===== src/rtl/loopback_pkg.sv =====
// Shared types and the test-pattern definition for the Avalon-MM loopback master.
package loopback_pkg;

  typedef enum logic [2:0] {
    ST_IDLE,
    ST_WR,
    ST_RD_REQ,
    ST_RD_WAIT,
    ST_DONE
  } state_e;

  typedef enum logic [1:0] {
    MODE_INDEX     = 2'd0,
    MODE_INV_INDEX = 2'd1,
    MODE_CHECKER   = 2'd2,
    MODE_SEED_XOR  = 2'd3
  } mode_e;

  localparam logic [31:0] CHECKER_ODD  = 32'h5555_5555;
  localparam logic [31:0] CHECKER_EVEN = 32'hAAAA_AAAA;

  // Word written to (and expected back from) word index idx.
  function automatic logic [31:0] pattern_word(input mode_e      mode,
                                               input logic [31:0] seed,
                                               input logic [31:0] idx);
    logic [31:0] word;
    word = idx;
    case (mode)
      MODE_INDEX:     word = idx;
      MODE_INV_INDEX: word = ~idx;
      MODE_CHECKER:   word = idx[0] ? CHECKER_ODD : CHECKER_EVEN;
      MODE_SEED_XOR:  word = seed ^ idx;
      default:        word = idx;
    endcase
    return word;
  endfunction

endpackage


===== src/rtl/loopback_pattern_gen.sv =====
// Combinational pattern generator: (mode, seed, idx) -> 32-bit test word.
import loopback_pkg::*;

module loopback_pattern_gen #(
  parameter int unsigned IDX_W = 13
) (
  input  logic [1:0]       i_mode,
  input  logic [31:0]      i_seed,
  input  logic [IDX_W-1:0] i_idx,
  output logic [31:0]      o_word
);

  assign o_word = pattern_word(mode_e'(i_mode), i_seed, 32'(i_idx));

endmodule


===== src/rtl/avalon_mm_loopback_master.sv =====
// Avalon-MM master: writes NUM_WORDS generated words from BASE_ADDR, reads them
// back one at a time, compares and reports a pass/fail summary.
import loopback_pkg::*;

module avalon_mm_loopback_master #(
  parameter int unsigned ADDR_W    = 15,
  parameter int unsigned BASE_ADDR = 0,
  parameter int unsigned NUM_WORDS = 6144,
  parameter int unsigned TIMEOUT   = 255
) (
  input  logic              clk,
  input  logic              reset_n,
  input  logic              start,
  input  logic [1:0]        mode,
  input  logic [31:0]       seed,
  output logic [ADDR_W-1:0] avm_address,
  output logic              avm_write,
  output logic              avm_read,
  output logic [31:0]       avm_writedata,
  output logic [3:0]        avm_byteenable,
  input  logic              avm_waitrequest,
  input  logic [31:0]       avm_readdata,
  input  logic              avm_readdatavalid,
  output logic              busy,
  output logic              done,
  output logic              pass,
  output logic              timeout,
  output logic [15:0]       error_count,
  output logic [ADDR_W-1:0] first_err_addr
);

  localparam int unsigned IDX_W = ADDR_W - 2;
  localparam int unsigned TMR_W = (TIMEOUT < 2) ? 1 : $clog2(TIMEOUT);

  state_e            r_state;
  logic [IDX_W-1:0]  r_idx;
  logic [TMR_W-1:0]  r_timer;
  logic [1:0]        r_mode;
  logic [31:0]       r_seed;
  logic [ADDR_W-1:0] r_address;
  logic              r_write;
  logic              r_read;
  logic [31:0]       r_writedata;
  logic              r_busy;
  logic              r_done;
  logic              r_pass;
  logic              r_timeout;
  logic [15:0]       r_err_cnt;
  logic [ADDR_W-1:0] r_first_err;

  logic              w_start_ok;
  logic              w_last;
  logic [IDX_W-1:0]  w_idx_inc;
  logic [31:0]       w_cmp_word;
  logic [31:0]       w_nxt_word;
  logic [1:0]        w_nxt_mode;
  logic [31:0]       w_nxt_seed;
  logic [IDX_W-1:0]  w_nxt_idx;
  logic              w_rd_done;
  logic              w_mismatch;
  logic [15:0]       w_err_next;

  function automatic logic [ADDR_W-1:0] word_addr(input logic [IDX_W-1:0] idx);
    return ADDR_W'(BASE_ADDR) + {idx, 2'b00};
  endfunction

  assign w_start_ok = start && ((r_state == ST_IDLE) || (r_state == ST_DONE));
  assign w_last     = (r_idx == IDX_W'(NUM_WORDS - 1));
  assign w_idx_inc  = r_idx + 1'b1;

  // The write data is registered one word ahead, so the generator for the write
  // path looks at the word being loaded next: word 0 with the incoming mode/seed
  // on start acceptance, otherwise idx+1 with the latched mode/seed.
  assign w_nxt_mode = w_start_ok ? mode : r_mode;
  assign w_nxt_seed = w_start_ok ? seed : r_seed;
  assign w_nxt_idx  = w_start_ok ? '0   : w_idx_inc;

  loopback_pattern_gen #(.IDX_W(IDX_W)) u_gen_wr (
    .i_mode (w_nxt_mode),
    .i_seed (w_nxt_seed),
    .i_idx  (w_nxt_idx),
    .o_word (w_nxt_word)
  );

  loopback_pattern_gen #(.IDX_W(IDX_W)) u_gen_cmp (
    .i_mode (r_mode),
    .i_seed (r_seed),
    .i_idx  (r_idx),
    .o_word (w_cmp_word)
  );

  // A read completes either in RD_WAIT or, for a zero-latency slave, in the
  // very cycle RD_REQ is accepted.
  assign w_rd_done  = ((r_state == ST_RD_REQ) && !avm_waitrequest && avm_readdatavalid) ||
                      ((r_state == ST_RD_WAIT) && avm_readdatavalid);
  assign w_mismatch = (avm_readdata != w_cmp_word);
  assign w_err_next = (w_mismatch && (r_err_cnt != 16'hFFFF)) ? r_err_cnt + 16'd1 : r_err_cnt;

  // Control FSM with registered bus and status outputs.
  always_ff @(posedge clk or negedge reset_n) begin
    if (!reset_n) begin
      r_state     <= ST_IDLE;
      r_idx       <= '0;
      r_timer     <= '0;
      r_mode      <= '0;
      r_seed      <= '0;
      r_address   <= '0;
      r_write     <= 1'b0;
      r_read      <= 1'b0;
      r_writedata <= '0;
      r_busy      <= 1'b0;
      r_done      <= 1'b0;
      r_pass      <= 1'b0;
      r_timeout   <= 1'b0;
      r_err_cnt   <= '0;
      r_first_err <= '0;
    end else if (w_rd_done) begin
      r_err_cnt <= w_err_next;
      if (w_mismatch && (r_err_cnt == '0)) begin
        r_first_err <= r_address;
      end
      if (w_last) begin
        r_read  <= 1'b0;
        r_done  <= 1'b1;
        r_busy  <= 1'b0;
        r_pass  <= (w_err_next == '0);
        r_state <= ST_DONE;
      end else begin
        r_idx     <= w_idx_inc;
        r_address <= word_addr(w_idx_inc);
        r_read    <= 1'b1;
        r_state   <= ST_RD_REQ;
      end
    end else begin
      case (r_state)
        ST_IDLE, ST_DONE: begin
          if (start) begin
            r_mode      <= mode;
            r_seed      <= seed;
            r_idx       <= '0;
            r_err_cnt   <= '0;
            r_first_err <= '0;
            r_timeout   <= 1'b0;
            r_done      <= 1'b0;
            r_pass      <= 1'b0;
            r_busy      <= 1'b1;
            r_write     <= 1'b1;
            r_address   <= word_addr('0);
            r_writedata <= w_nxt_word;
            r_state     <= ST_WR;
          end
        end
        ST_WR: begin
          if (!avm_waitrequest) begin
            if (w_last) begin
              r_idx     <= '0;
              r_write   <= 1'b0;
              r_read    <= 1'b1;
              r_address <= word_addr('0);
              r_state   <= ST_RD_REQ;
            end else begin
              r_idx       <= w_idx_inc;
              r_address   <= word_addr(w_idx_inc);
              r_writedata <= w_nxt_word;
            end
          end
        end
        ST_RD_REQ: begin
          if (!avm_waitrequest) begin
            r_read  <= 1'b0;
            r_timer <= '0;
            r_state <= ST_RD_WAIT;
          end
        end
        ST_RD_WAIT: begin
          if (r_timer == TMR_W'(TIMEOUT - 1)) begin
            r_timeout <= 1'b1;
            r_pass    <= 1'b0;
            r_done    <= 1'b1;
            r_busy    <= 1'b0;
            r_state   <= ST_DONE;
          end else begin
            r_timer <= r_timer + 1'b1;
          end
        end
        default: r_state <= ST_IDLE;
      endcase
    end
  end

  assign avm_address    = r_address;
  assign avm_write      = r_write;
  assign avm_read       = r_read;
  assign avm_writedata  = r_writedata;
  assign avm_byteenable = 4'hF;
  assign busy           = r_busy;
  assign done           = r_done;
  assign pass           = r_pass;
  assign timeout        = r_timeout;
  assign error_count    = r_err_cnt;
  assign first_err_addr = r_first_err;

endmodule

===== config.mk =====
export PLATFORM = asap7
export DESIGN_NAME = avalon_mm_loopback_master
export DESIGN_NICKNAME = d
export VERILOG_FILES = /design/src/rtl/loopback_pkg.sv /design/src/rtl/loopback_pattern_gen.sv /design/src/rtl/avalon_mm_loopback_master.sv
export SDC_FILE = /design/constraint.sdc
export NUM_CORES = 1
export LEC_CHECK = 0
export BUFFER_PORTS_ARGS = -buffer_cell BUFx2_ASAP7_75t_R
export CORE_AREA = 1.5 1.5 13.6 22.7
export CORNER = BC
export DETAILED_ROUTE_END_ITERATION = 8
export DIE_AREA = 0 0 15.1 24.2
export HOLD_SLACK_MARGIN = 10.0
export PLACE_DENSITY = 0.72
export RECOVER_POWER = 25
export SYNTH_ARGS = -nofsm -noshare
export SYNTH_HDL_FRONTEND = slang
export SYNTH_HIERARCHICAL = 1
export SYNTH_MINIMUM_KEEP_SIZE = 0
export SYNTH_SLANG_ARGS = --single-unit
export TNS_END_PERCENT = 50

===== constraint.sdc =====
# times in ps, capacitances in fF
create_clock -name clk -period 600 [get_ports clk]
set_input_delay 30 -clock clk [delete_from_list [all_inputs] [get_ports clk]]
set_output_delay 30 -clock clk [all_outputs]
set_load 1 [all_outputs]

==> flow_summary.json, run 1 <==
{
  "status": "completed",
  "max-slew-margin-rel_pct": 7.893,
  "ant_nets": 0,
  "crit_path_top_delay_cell": "INVx1",
  "hold_path.class": "input port to flop",
  "crit_cells": 12,
  "critPathMaxStageDelay_ps": 63,
  "layout_common_cells": "228 x BUFx2, 181 x INVx1, 129 x TIEHIx1",
  "vdd_drop_max_uv": 3845,
  "reg2regPathDepth": 12,
  "cp_max_fo": 30,
  "worst_pin_slew_ps": 294.7,
  "p_int_w": 0.001249,
  "post-route-period-util_pct": 74.67,
  "wl_m3_um": 1692,
  "vias_per_cell": 6.788,
  "r2r-start": "r_mode[0]",
  "fin_tns_setup_ps": 0,
  "num_rows": 78,
  "regToRegSetupSlack_ps": 152,
  "wl_m4_um": 257,
  "drt-pass1-iter-count": 4,
  "cts_setup_buffers": 0,
  "synth_top_area_share_pct": 38.22,
  "floorplan.initialDensity_pct": 48.88,
  "skew_ps": 4.021,
  "m2Wirelength_um": 1082,
  "synth_fa_ha_area_share_pct": 0,
  "dp_hpwl_um": 2368,
  "cts.path.max_buffers": 2,
  "cts_tree": "done",
  "grt_max_degree": 66,
  "final_cells": 1465,
  "grtUsageTotal_pct": 10.48,
  "cts_sinks": 125,
  "drive_gt1_share_pct": 38.27,
  "synth_xor_area_share_pct": 5.951,
  "overflow": 0,
  "ys_types": 39,
  "die_x_um": 15.10,
  "port_buffers": 150,
  "grt_pass1_vias": 9121,
  "h-tree-depth": 4,
  "p_leak_nw": 79.92,
  "wirelength_um": 3167,
  "cp_data_required_time_ps": 648,
  "layout_commonest_cell": "BUFx2",
  "rsz0062_at_grt": "no",
  "synth-seq-cells": 125,
  "power_frac_clock_pct": 17.0,
  "seq_power_share_pct": 25.5,
  "syn_area_per_cell_sq_um": 0.1248,
  "synth_comb_area_leader": "simple AND/OR/NAND/NOR gates",
  "critPathCapture": "pass",
  "grt_first_pass_wirelength_um": 4843,
  "comb_power_share_pct": 57.5,
  "synth-simple-area-share_pct": 22.69,
  "finalHoldViolCount": 0,
  "cts_resized": 0,
  "fmax_mhz": 2232,
  "routed-via-count": 9944,
  "p_sw_share_pct": 37.93,
  "r2r_end": "pass",
  "syn-cell-area_sq_um": 124.0,
  "min_period_ps": 448.0,
  "place_inst": 1362,
  "maxCapViolCount": 0,
  "yosysWarningCount": 34,
  "synth_compound_area_share_pct": 21.64,
  "setup-violations-final": 0,
  "power_density_nw_per_um2": 13440,
  "drc": 0,
  "num_antenna_cells": 0,
  "wire_per_inst_um": 2.162,
  "die_area_sq_um": 365.4,
  "synth.area.top_cells": "DFFASRHQNx1 38%, AO21x1 7.7%, INVx1 6.4%, XNOR2x2 5.6%, OA21x2 4.8%",
  "cts_buffers": 17,
  "crit_path_cell_trace": "INVx1, INVx1, OA211x2, OR3x1, XNOR2x2, AND4x1, AND5x1, AO31x2, NOR3x1, OAI22x1, AND5x1, AO31x2",
  "crit_start": "r_mode[0]",
  "seq_area_frac_synth_pct": 38.22,
  "pin_count": 159,
  "synth_cells": 993,
  "arrival_ps": 496,
  "slew_violations": 0,
  "worstSetupStartpointType": "flop",
  "die_h_um": 24.20,
  "cts.clk_slew.worst_paths_ps": 13,
  "critPathKind": "flop to flop",
  "synth_flop_cell": "DFFASRHQNx1",
  "synth_top_area_cell": "DFFASRHQNx1",
  "clockRootBuffer": "BUFx4",
  "area_growth_pct": 20.73,
  "drt-initial-drc-count": 260,
  "critPathCaptureType": "flop",
  "gp_congestion": 0.5639,
  "insertion_delay_ps": 64,
  "nets": 1367,
  "critPathTopFamily": "simple AND/OR/NAND/NOR gates",
  "switching_power_w": 0.0007633,
  "crit_buf_inv": 2,
  "core-area_sq_um": 253.6,
  "synth-async-reset-ratio_pct": 100.0
}
## cell families (layout without fill, tap and decap cells)
logic type	count (synthesis)	count (layout)
DFF	125	125
xor gates and xnor gates	46	46
and+or+nand+nor	304	304
AOI/OAI and AO/OA	261	261
buffers and inverters	255	440
other	2	133
## cell usage after synthesis, types with 9 or more instances
| master | instances |
|---|---|
| INVx1 | 181 |
| DFFASRHQNx1 | 125 |
| AO21x1 | 109 |
| OR3x1 | 66 |
| OA21x2 | 58 |
| BUFx2 | 53 |
| AND2x2 | 50 |
| OA211x2 | 50 |
| NOR2x1 | 47 |
| XNOR2x2 | 43 |
| AND4x1 | 39 |
| OR2x2 | 28 |
| OAI21x1 | 27 |
| NAND2x1 | 25 |
| AND3x1 | 22 |
| BUFx6f | 9 |
## sequential cells by signal (all words and copies together), names as in the netlist
name and cells:
done 1, r_state 3, pass 1, avm_write 1, r_mode 2, busy 1, avm_writedata 32, first_err_addr 13
timeout 1, r_seed 32, avm_address 13, error_count 16, avm_read 1, r_timer 8
## through the flow
| stage | worst slack [ps] | utilization [%] | area [sq um] | total power (W) | hold slack, ps |
|---|---|---|---|---|---|
| 6_report | 152.0 | 59.02 | 149.7 | 0.002012 | 14.34 |
| 5_1_grt | 141.1 | 59.02 | 149.7 | 0.002084 | 10.61 |
| 4_1_cts | 159.8 | 59.00 | 149.6 | 0.002011 | 10.89 |
| 3_5_place_dp | 163.8 | 55.00 | 139.5 | 0.001657 | 40.40 |
| 3_3_place_gp | 166.5 | 55.00 | 139.5 | 0.001648 | 39.90 |
| 2_1_floorplan | 220.8 | - | 129.7 | 0.001534 | 13.10 |
## worst reg2reg max path: stages (launching register included)
cell and delay, ps:
DFFASRHQNx1 39, INVx1 63, INVx1 50, OA211x2 47, OR3x1 22, XNOR2x2 21
AND4x1 21, AND5x1 32, AO31x2 36, NOR3x1 34, OAI22x1 18, AND5x1 33
AO31x2 16
## worst min-delay path by stage
stage / start / end / slack [ps] / cells after the start
after global routing: avm_readdatavalid / r_timer[6] / 11 / 4
after floorplan: reset_n / avm_address[10] / 13 / 0
final: avm_readdatavalid / r_timer[6] / 14 / 4
after detailed placement: done / done / 40 / 1
after global placement: done / done / 40 / 1
after CTS: avm_readdatavalid / r_timer[6] / 11 / 4
## routing by layer
metal	vias up	GRT usage, %	part of all wire, %
M1	3754	-	-
M2	5532	21.45	34
M3	551	23.19	53
M4	107	2.548	8.1
M5	0	3.587	4.2
M6	0	0	0
M7	-	0	0
## what timing repair did
item                                    CTS  global route
endpoints found under the setup margin    0             0
hold buffers                             70             1
hold endpoints to repair                 84             4
## power groups by stage
stage | combinational (W) | sequential [W] | clock [W]
floorplan | 0.00104 | 0.000490 | 0
global placement | 0.00113 | 0.000516 | 0
detailed placement | 0.00114 | 0.000517 | 0
CTS | 0.00115 | 0.000512 | 0.000346
global route | 0.00121 | 0.000520 | 0.000357
finish | 0.00116 | 0.000513 | 0.000343
## final cells by class
| cell class | instances | area (sq um) |
|---|---|---|
| inverter | 183 | 8.034 |
| sequential | 125 | 47.39 |
| clock buffer | 28 | 4.739 |
| multi-input combinational | 611 | 62.33 |
| clock inverter | 4 | 0.3208 |
| timing repair buffer | 225 | 16.50 |
| fill | 1458 | 103.9 |
| tie | 133 | 5.817 |
| tap | 156 | 4.549 |
No activity file was read; power rests on OpenSTA's default activity.
==> run 2: changes to the inputs <==
--- a/config.mk
+++ b/config.mk
@@ -11,7 +11,7 @@
 export DETAILED_ROUTE_END_ITERATION = 8
 export DIE_AREA = 0 0 15.1 24.2
 export HOLD_SLACK_MARGIN = 10.0
-export PLACE_DENSITY = 0.72
+export PLACE_DENSITY = 0.75
 export RECOVER_POWER = 25
 export SYNTH_ARGS = -nofsm -noshare
 export SYNTH_HDL_FRONTEND = slang
==> constraint.sdc (replaced) <==
# times in ps, capacitances in fF
create_clock -name clk -period 390 [get_ports clk]
set_input_delay 19.5 -clock clk [delete_from_list [all_inputs] [get_ports clk]]
set_output_delay 19.5 -clock clk [all_outputs]
set_load 1 [all_outputs]
==> run 2 against run 1 <==
Effect of this change: sequential power grew 53%; clock-buffer cell count is the same; non-clock buffer count grew 63.
==> flow_summary.json, run 2 (synthesized netlist as in run 1, its figures left out) <==
{
  "status": "completed",
  "max-slew-margin-rel_pct": 13.06,
  "p_int_w": 0.001989,
  "power_frac_clock_pct": 17.6,
  "switching_power_w": 0.001192,
  "finalHoldViolCount": 0,
  "min_period_ps": 379.8,
  "final_cells": 1527,
  "r2r_end": "pass",
  "cts_buffers": 17,
  "nets": 1430,
  "critPathMaxStageDelay_ps": 39,
  "routed-via-count": 10320,
  "die_x_um": 15.10,
  "grt_max_degree": 67,
  "grtUsageTotal_pct": 10.70,
  "grt_pass1_vias": 9543,
  "critPathKind": "flop to flop",
  "skew_ps": 4.724,
  "hold_path.startpoint": "avm_readdatavalid",
  "multi_input_area_sq_um": 62.33,
  "hold_path.class": "input port to flop",
  "drt-initial-drc-count": 254,
  "worst_pin_slew_ps": 278.2,
  "reg2regPathDepth": 12,
  "crit_path_cell_trace": "INVx1, INVx2, OA211x2, OR3x1, XNOR2x2, AND4x1, AND5x1, AO31x2, NOR3x1, OAI22x1, AND5x1, AO31x2",
  "overflow": 0,
  "fmax_mhz": 2633,
  "cts.path.max_buffers": 2,
  "holdPathStages": 5,
  "r2r-start": "r_mode[1]",
  "wirelength_um": 3228,
  "setup-violations-final": 0,
  "die_area_sq_um": 365.4,
  "gp_congestion": 0.5432,
  "num_antenna_cells": 0,
  "insertion_delay_ps": 65,
  "clockRootBuffer": "BUFx4",
  "crit_path_top_delay_cell": "DFFASRHQNx1",
  "area_growth_pct": 25.12,
  "p_sw_share_pct": 37.47,
  "vdd_drop_max_uv": 5509,
  "power_density_nw_per_um2": 20500,
  "crit_buf_inv": 2,
  "dp_hpwl_um": 2409,
  "drc": 0,
  "ant_nets": 0,
  "comb_power_share_pct": 57.7,
  "worstSetupStartpointType": "flop",
  "final-seq-area_sq_um": 47.39,
  "critPathCaptureType": "flop",
  "post-route-period-util_pct": 97.39,
  "arrival_ps": 428,
  "p_leak_nw": 85.47,
  "die_h_um": 24.20,
  "cp_data_required_time_ps": 439,
  "critPathTopFamily": "simple AND/OR/NAND/NOR gates",
  "cts_tree": "done",
  "pin_count": 159,
  "fin_tns_setup_ps": 0,
  "cts_resized": 0,
  "h-tree-depth": 4,
  "core-area_sq_um": 253.6,
  "cts.clk_slew.worst_paths_ps": 11,
  "fillCellCount": 1436,
  "grt_first_pass_wirelength_um": 4975,
  "place_inst": 1388,
  "cts_sinks": 125,
  "wire_per_inst_um": 2.114,
  "drive_gt1_share_pct": 41.06,
  "maxCapViolCount": 0,
  "layout_commonest_cell": "BUFx2",
  "drt-pass1-iter-count": 4,
  "num_rows": 78,
  "holdWs_ps": 15.57,
  "port_buffers": 150,
  "cp_max_fo": 19,
  "layout_common_cells": "262 x BUFx2, 181 x INVx1, 129 x TIEHIx1",
  "vias_per_cell": 6.756,
  "fin_area_sq_um": 155.1,
  "floorplan.initialDensity_pct": 48.88,
  "slew_violations": 0,
  "rsz0062_at_grt": "no",
  "whs_endpoint": "r_timer[5]",
  "seq_power_share_pct": 24.7,
  "regToRegSetupSlack_ps": 10,
  "dpl-instance-area_sq_um": 142.0
}
## run 2: worst min-delay path: cells and delay by family
kind,cells,cell delay [ps]
and+or+nand+nor,2,34
buffers and inverters,3,38
## run 2: final cells by class
type / instances / share of cell area, %
Timing Repair Buffer: 288 / 13.96
Multi-Input combinational cell: 611 / 40.18
Clock buffer: 28 / 3.290
Clock inverter: 3 / 0.1598
Inverter: 183 / 5.179
Sequential cell: 125 / 30.55
Tie cell: 133 / 3.750
Tap cell: 156 / 2.933
## run 2: metal layers
| metal | track usage (%) | routed length, um |
|---|---|---|
| M7 | 0 | 0 |
| M6 | 0 | 0 |
| M5 | 4.057 | 160 |
| M4 | 3.347 | 302 |
| M3 | 23.55 | 1724 |
| M2 | 21.01 | 1040 |
## run 2: what timing repair did
item	4_1_cts	5_1_grt
setup endpoints to repair	0	0
hold buffers	107	1
endpoints found under the hold margin	112	3
setup buffers	0	0
## run 2: worst max-delay path by stage
| stage | start | endpoint | slack, ps | depth (start not counted) |
|---|---|---|---|---|
| final | r_mode[1] | pass | 10 | 12 |
| after global routing | r_mode[1] | pass | 3 | 12 |
| after CTS | r_mode[1] | pass | 13 | 12 |
| after detailed placement | r_mode[1] | pass | 17 | 12 |
| after global placement | r_mode[1] | pass | 20 | 13 |
| after floorplan | avm_address[2] | pass | 11 | 15 |
## run 2: power by group through the flow
| stage | Clock (W) | Sequential [W] | Combinational [W] |
|---|---|---|---|
| after floorplan | 0 | 0.000754 | 0.00161 |
| after global placement | 0 | 0.000789 | 0.00177 |
| after detailed placement | 0 | 0.000791 | 0.00178 |
| after CTS | 0.000563 | 0.000784 | 0.00183 |
| after global routing | 0.000582 | 0.000795 | 0.00191 |
| final | 0.000560 | 0.000785 | 0.00184 |
## run 2: through the flow
stage	power, W	util, %	setup slack [ps]
global placement	0.002558	55.98	19.61
global route	0.003289	61.16	3.256
detailed placement	0.002572	55.98	17.46
finish	0.003181	61.16	10.16
floorplan	0.002360	-	10.83
CTS	0.003172	61.17	13.21
==> run 3: changes to the inputs <==
--- a/config.mk
+++ b/config.mk
@@ -10,9 +10,9 @@
 export CORNER = BC
 export DETAILED_ROUTE_END_ITERATION = 8
 export DIE_AREA = 0 0 15.1 24.2
+export GPL_TIMING_DRIVEN = 0
 export HOLD_SLACK_MARGIN = 10.0
 export PLACE_DENSITY = 0.75
-export RECOVER_POWER = 25
 export SYNTH_ARGS = -nofsm -noshare
 export SYNTH_HDL_FRONTEND = slang
 export SYNTH_HIERARCHICAL = 1
==> run 3 against run 2 <==
Effect of this change: first-iteration DRC count decreased by 17%; sequential share of layout area decreased by 0.94 points; die area unchanged; critical path type unchanged.
==> flow_summary.json, run 3 (synthesized netlist as in run 1, its figures left out) <==
{
  "wl_m4_um": 314,
  "ant_nets": 0,
  "gp_congestion": 0.5576,
  "multi_input_area_sq_um": 62.64,
  "drc": 0,
  "drt-pass1-iter-count": 4,
  "grt_max_degree": 47,
  "critPathCaptureType": "flop",
  "insertion_delay_ps": 64,
  "post-route-period-util_pct": 97.06,
  "p_sw_share_pct": 37.35,
  "crit_start": "avm_address[2]",
  "cts.path.max_buffers": 2,
  "overflow": 0,
  "grt_pass1_vias": 9888,
  "critPathTopFamily": "simple AND/OR/NAND/NOR gates",
  "die_h_um": 24.20,
  "h-tree-depth": 4,
  "max-slew-margin-rel_pct": 58.79,
  "vias_per_cell": 6.676,
  "cts.clk_slew.worst_paths_ps": 11,
  "r2r-start": "avm_address[2]",
  "p_int_w": 0.002074,
  "holdWs_ps": 13.39,
  "p_leak_nw": 89.52,
  "fin_area_sq_um": 160.0,
  "status": "completed",
  "crit_buf_inv": 4,
  "power_density_nw_per_um2": 20690,
  "reg2regPathDepth": 15,
  "nets": 1479,
  "wl_m3_um": 1817,
  "floorplan.initialDensity_pct": 48.88,
  "final-seq-area_sq_um": 47.39,
  "r2r_end": "pass",
  "critPathKind": "flop to flop",
  "regToRegSetupSlack_ps": 11,
  "worstSetupStartpointType": "flop",
  "switching_power_w": 0.001237,
  "fmax_mhz": 2642,
  "port_buffers": 150,
  "drt-initial-drc-count": 210,
  "area_growth_pct": 29.08,
  "crit_path_top_delay_cell": "DFFASRHQNx1",
  "crit_cells": 15,
  "arrival_ps": 427,
  "finalHoldViolCount": 0,
  "cts_tree": "done",
  "crit_path_cell_trace": "BUFx4f, INVx2, BUFx3, NAND2x1, OA211x2, OR3x1, XNOR2x2, AND4x1, AND4x1, AO31x2, BUFx6f, NOR3x2, OAI22x1, AND5x1, AO31x2",
  "drive_gt1_share_pct": 43.31,
  "fillCellCount": 1455,
  "comb_power_share_pct": 59.5,
  "cp_data_required_time_ps": 439,
  "grt_first_pass_wirelength_um": 5157,
  "power_frac_clock_pct": 17.4,
  "clockRootBuffer": "BUFx4",
  "hold_path.class": "input port to async pin",
  "num_rows": 78,
  "min_period_ps": 378.5,
  "top_layer_used": "M5",
  "cts_sinks": 125,
  "critPathCapture": "pass",
  "wirelength_um": 3355,
  "grtUsageTotal_pct": 11.16,
  "layout_commonest_cell": "BUFx2",
  "wire_per_inst_um": 2.129,
  "die_x_um": 15.10,
  "m2Wirelength_um": 1066,
  "worst_pin_slew_ps": 131.9,
  "dpl-instance-area_sq_um": 145.8,
  "vdd_drop_max_uv": 5956,
  "seq_power_share_pct": 23.1,
  "maxCapViolCount": 0,
  "slew_violations": 0,
  "setup-violations-final": 0,
  "dp_hpwl_um": 2605,
  "pin_count": 159,
  "rsz0062_at_grt": "no",
  "cts_buffers": 17,
  "core-area_sq_um": 253.6,
  "critPathMaxStageDelay_ps": 41,
  "num_antenna_cells": 0,
  "cp_max_fo": 10,
  "skew_ps": 4.816,
  "die_area_sq_um": 365.4,
  "layout_common_cells": "316 x BUFx2, 180 x INVx1, 129 x TIEHIx1",
  "routed-via-count": 10520
}
## run 3: cell types whose count changed in the layout (fill, tap and decap cells not counted), sizes merged
cell | previous run | this run
INV | 186 | 185
BUF | 316 | 366
## run 3: how the worst min path moves through the flow
stage,from,endpoint,cells past startpoint
after floorplan,reset_n,avm_address[10],0
after global placement,done,done,1
after detailed placement,reset_n,avm_writedata[17],1
after CTS,mode[1],r_mode[1],5
after global routing,mode[1],r_mode[1],5
final,reset_n,r_seed[19],6
## run 3: final cells by class
class	instances	share of cell area (%)
flip-flops and latches	125	29.61
inverters	183	5.029
multi-input cells	611	39.14
well taps	156	2.843
tie cells	133	3.635
plain buffers	72	3.890
clock inverters	2	0.1093
clock buffers	29	3.344
repair buffers	265	12.40
## run 3: worst reg2reg max path: cells and delay by family (launching register included)
family,cells,stage delay [ps]
buffers and inverters,4,74
AND/OR/NAND/NOR,6,142
flip-flops,1,41
XOR/XNOR,1,22
AO/OA/AOI/OAI,4,86
## run 3: stage by stage
step | std cells | power (W) | setup WS [ps] | setup TNS, ps | utilization (%)
2_1_floorplan | 1124 | 0.002360 | 10.83 | 0 | -
4_1_cts | 1575 | 0.003301 | 0.1991 | 0 | 62.99
5_1_grt | 1576 | 0.003414 | 2.620 | 0 | 63.10
3_3_place_gp | 1430 | 0.002665 | -28.57 | -28.57 | 57.25
6_report | 1576 | 0.003311 | 11.46 | 0 | 63.10
3_5_place_dp | 1432 | 0.002679 | -27.54 | -27.54 | 57.51
## run 3: power by group through the flow
stage	Sequential (W)	Clock, W	Combinational, W
after detailed placement	0.000771	0	0.00191
after floorplan	0.000754	0	0.00161
final	0.000764	0.000576	0.00197
after global routing	0.000773	0.000597	0.00204
after global placement	0.000771	0	0.00189
after CTS	0.000764	0.000580	0.00196
## run 3: per-layer routing
| metal | up-vias | track usage (%) |
|---|---|---|
| M1 | 3976 | - |
| M2 | 5731 | 21.64 |
| M3 | 690 | 25.16 |
| M4 | 124 | 3.412 |
| M5 | 0 | 3.762 |
| M6 | 0 | 0 |
| M7 | - | 0 |
## run 3: timing repair
| item | CTS | global route |
|---|---|---|
| hold endpoints to repair | 110 | 0 |
| setup buffers | 0 | 1 |
| pin swaps | 1 | 0 |
| hold buffers | 112 | 0 |
| endpoints found under the setup margin | 1 | 1 |
| gates resized for setup | 5 | 2 |
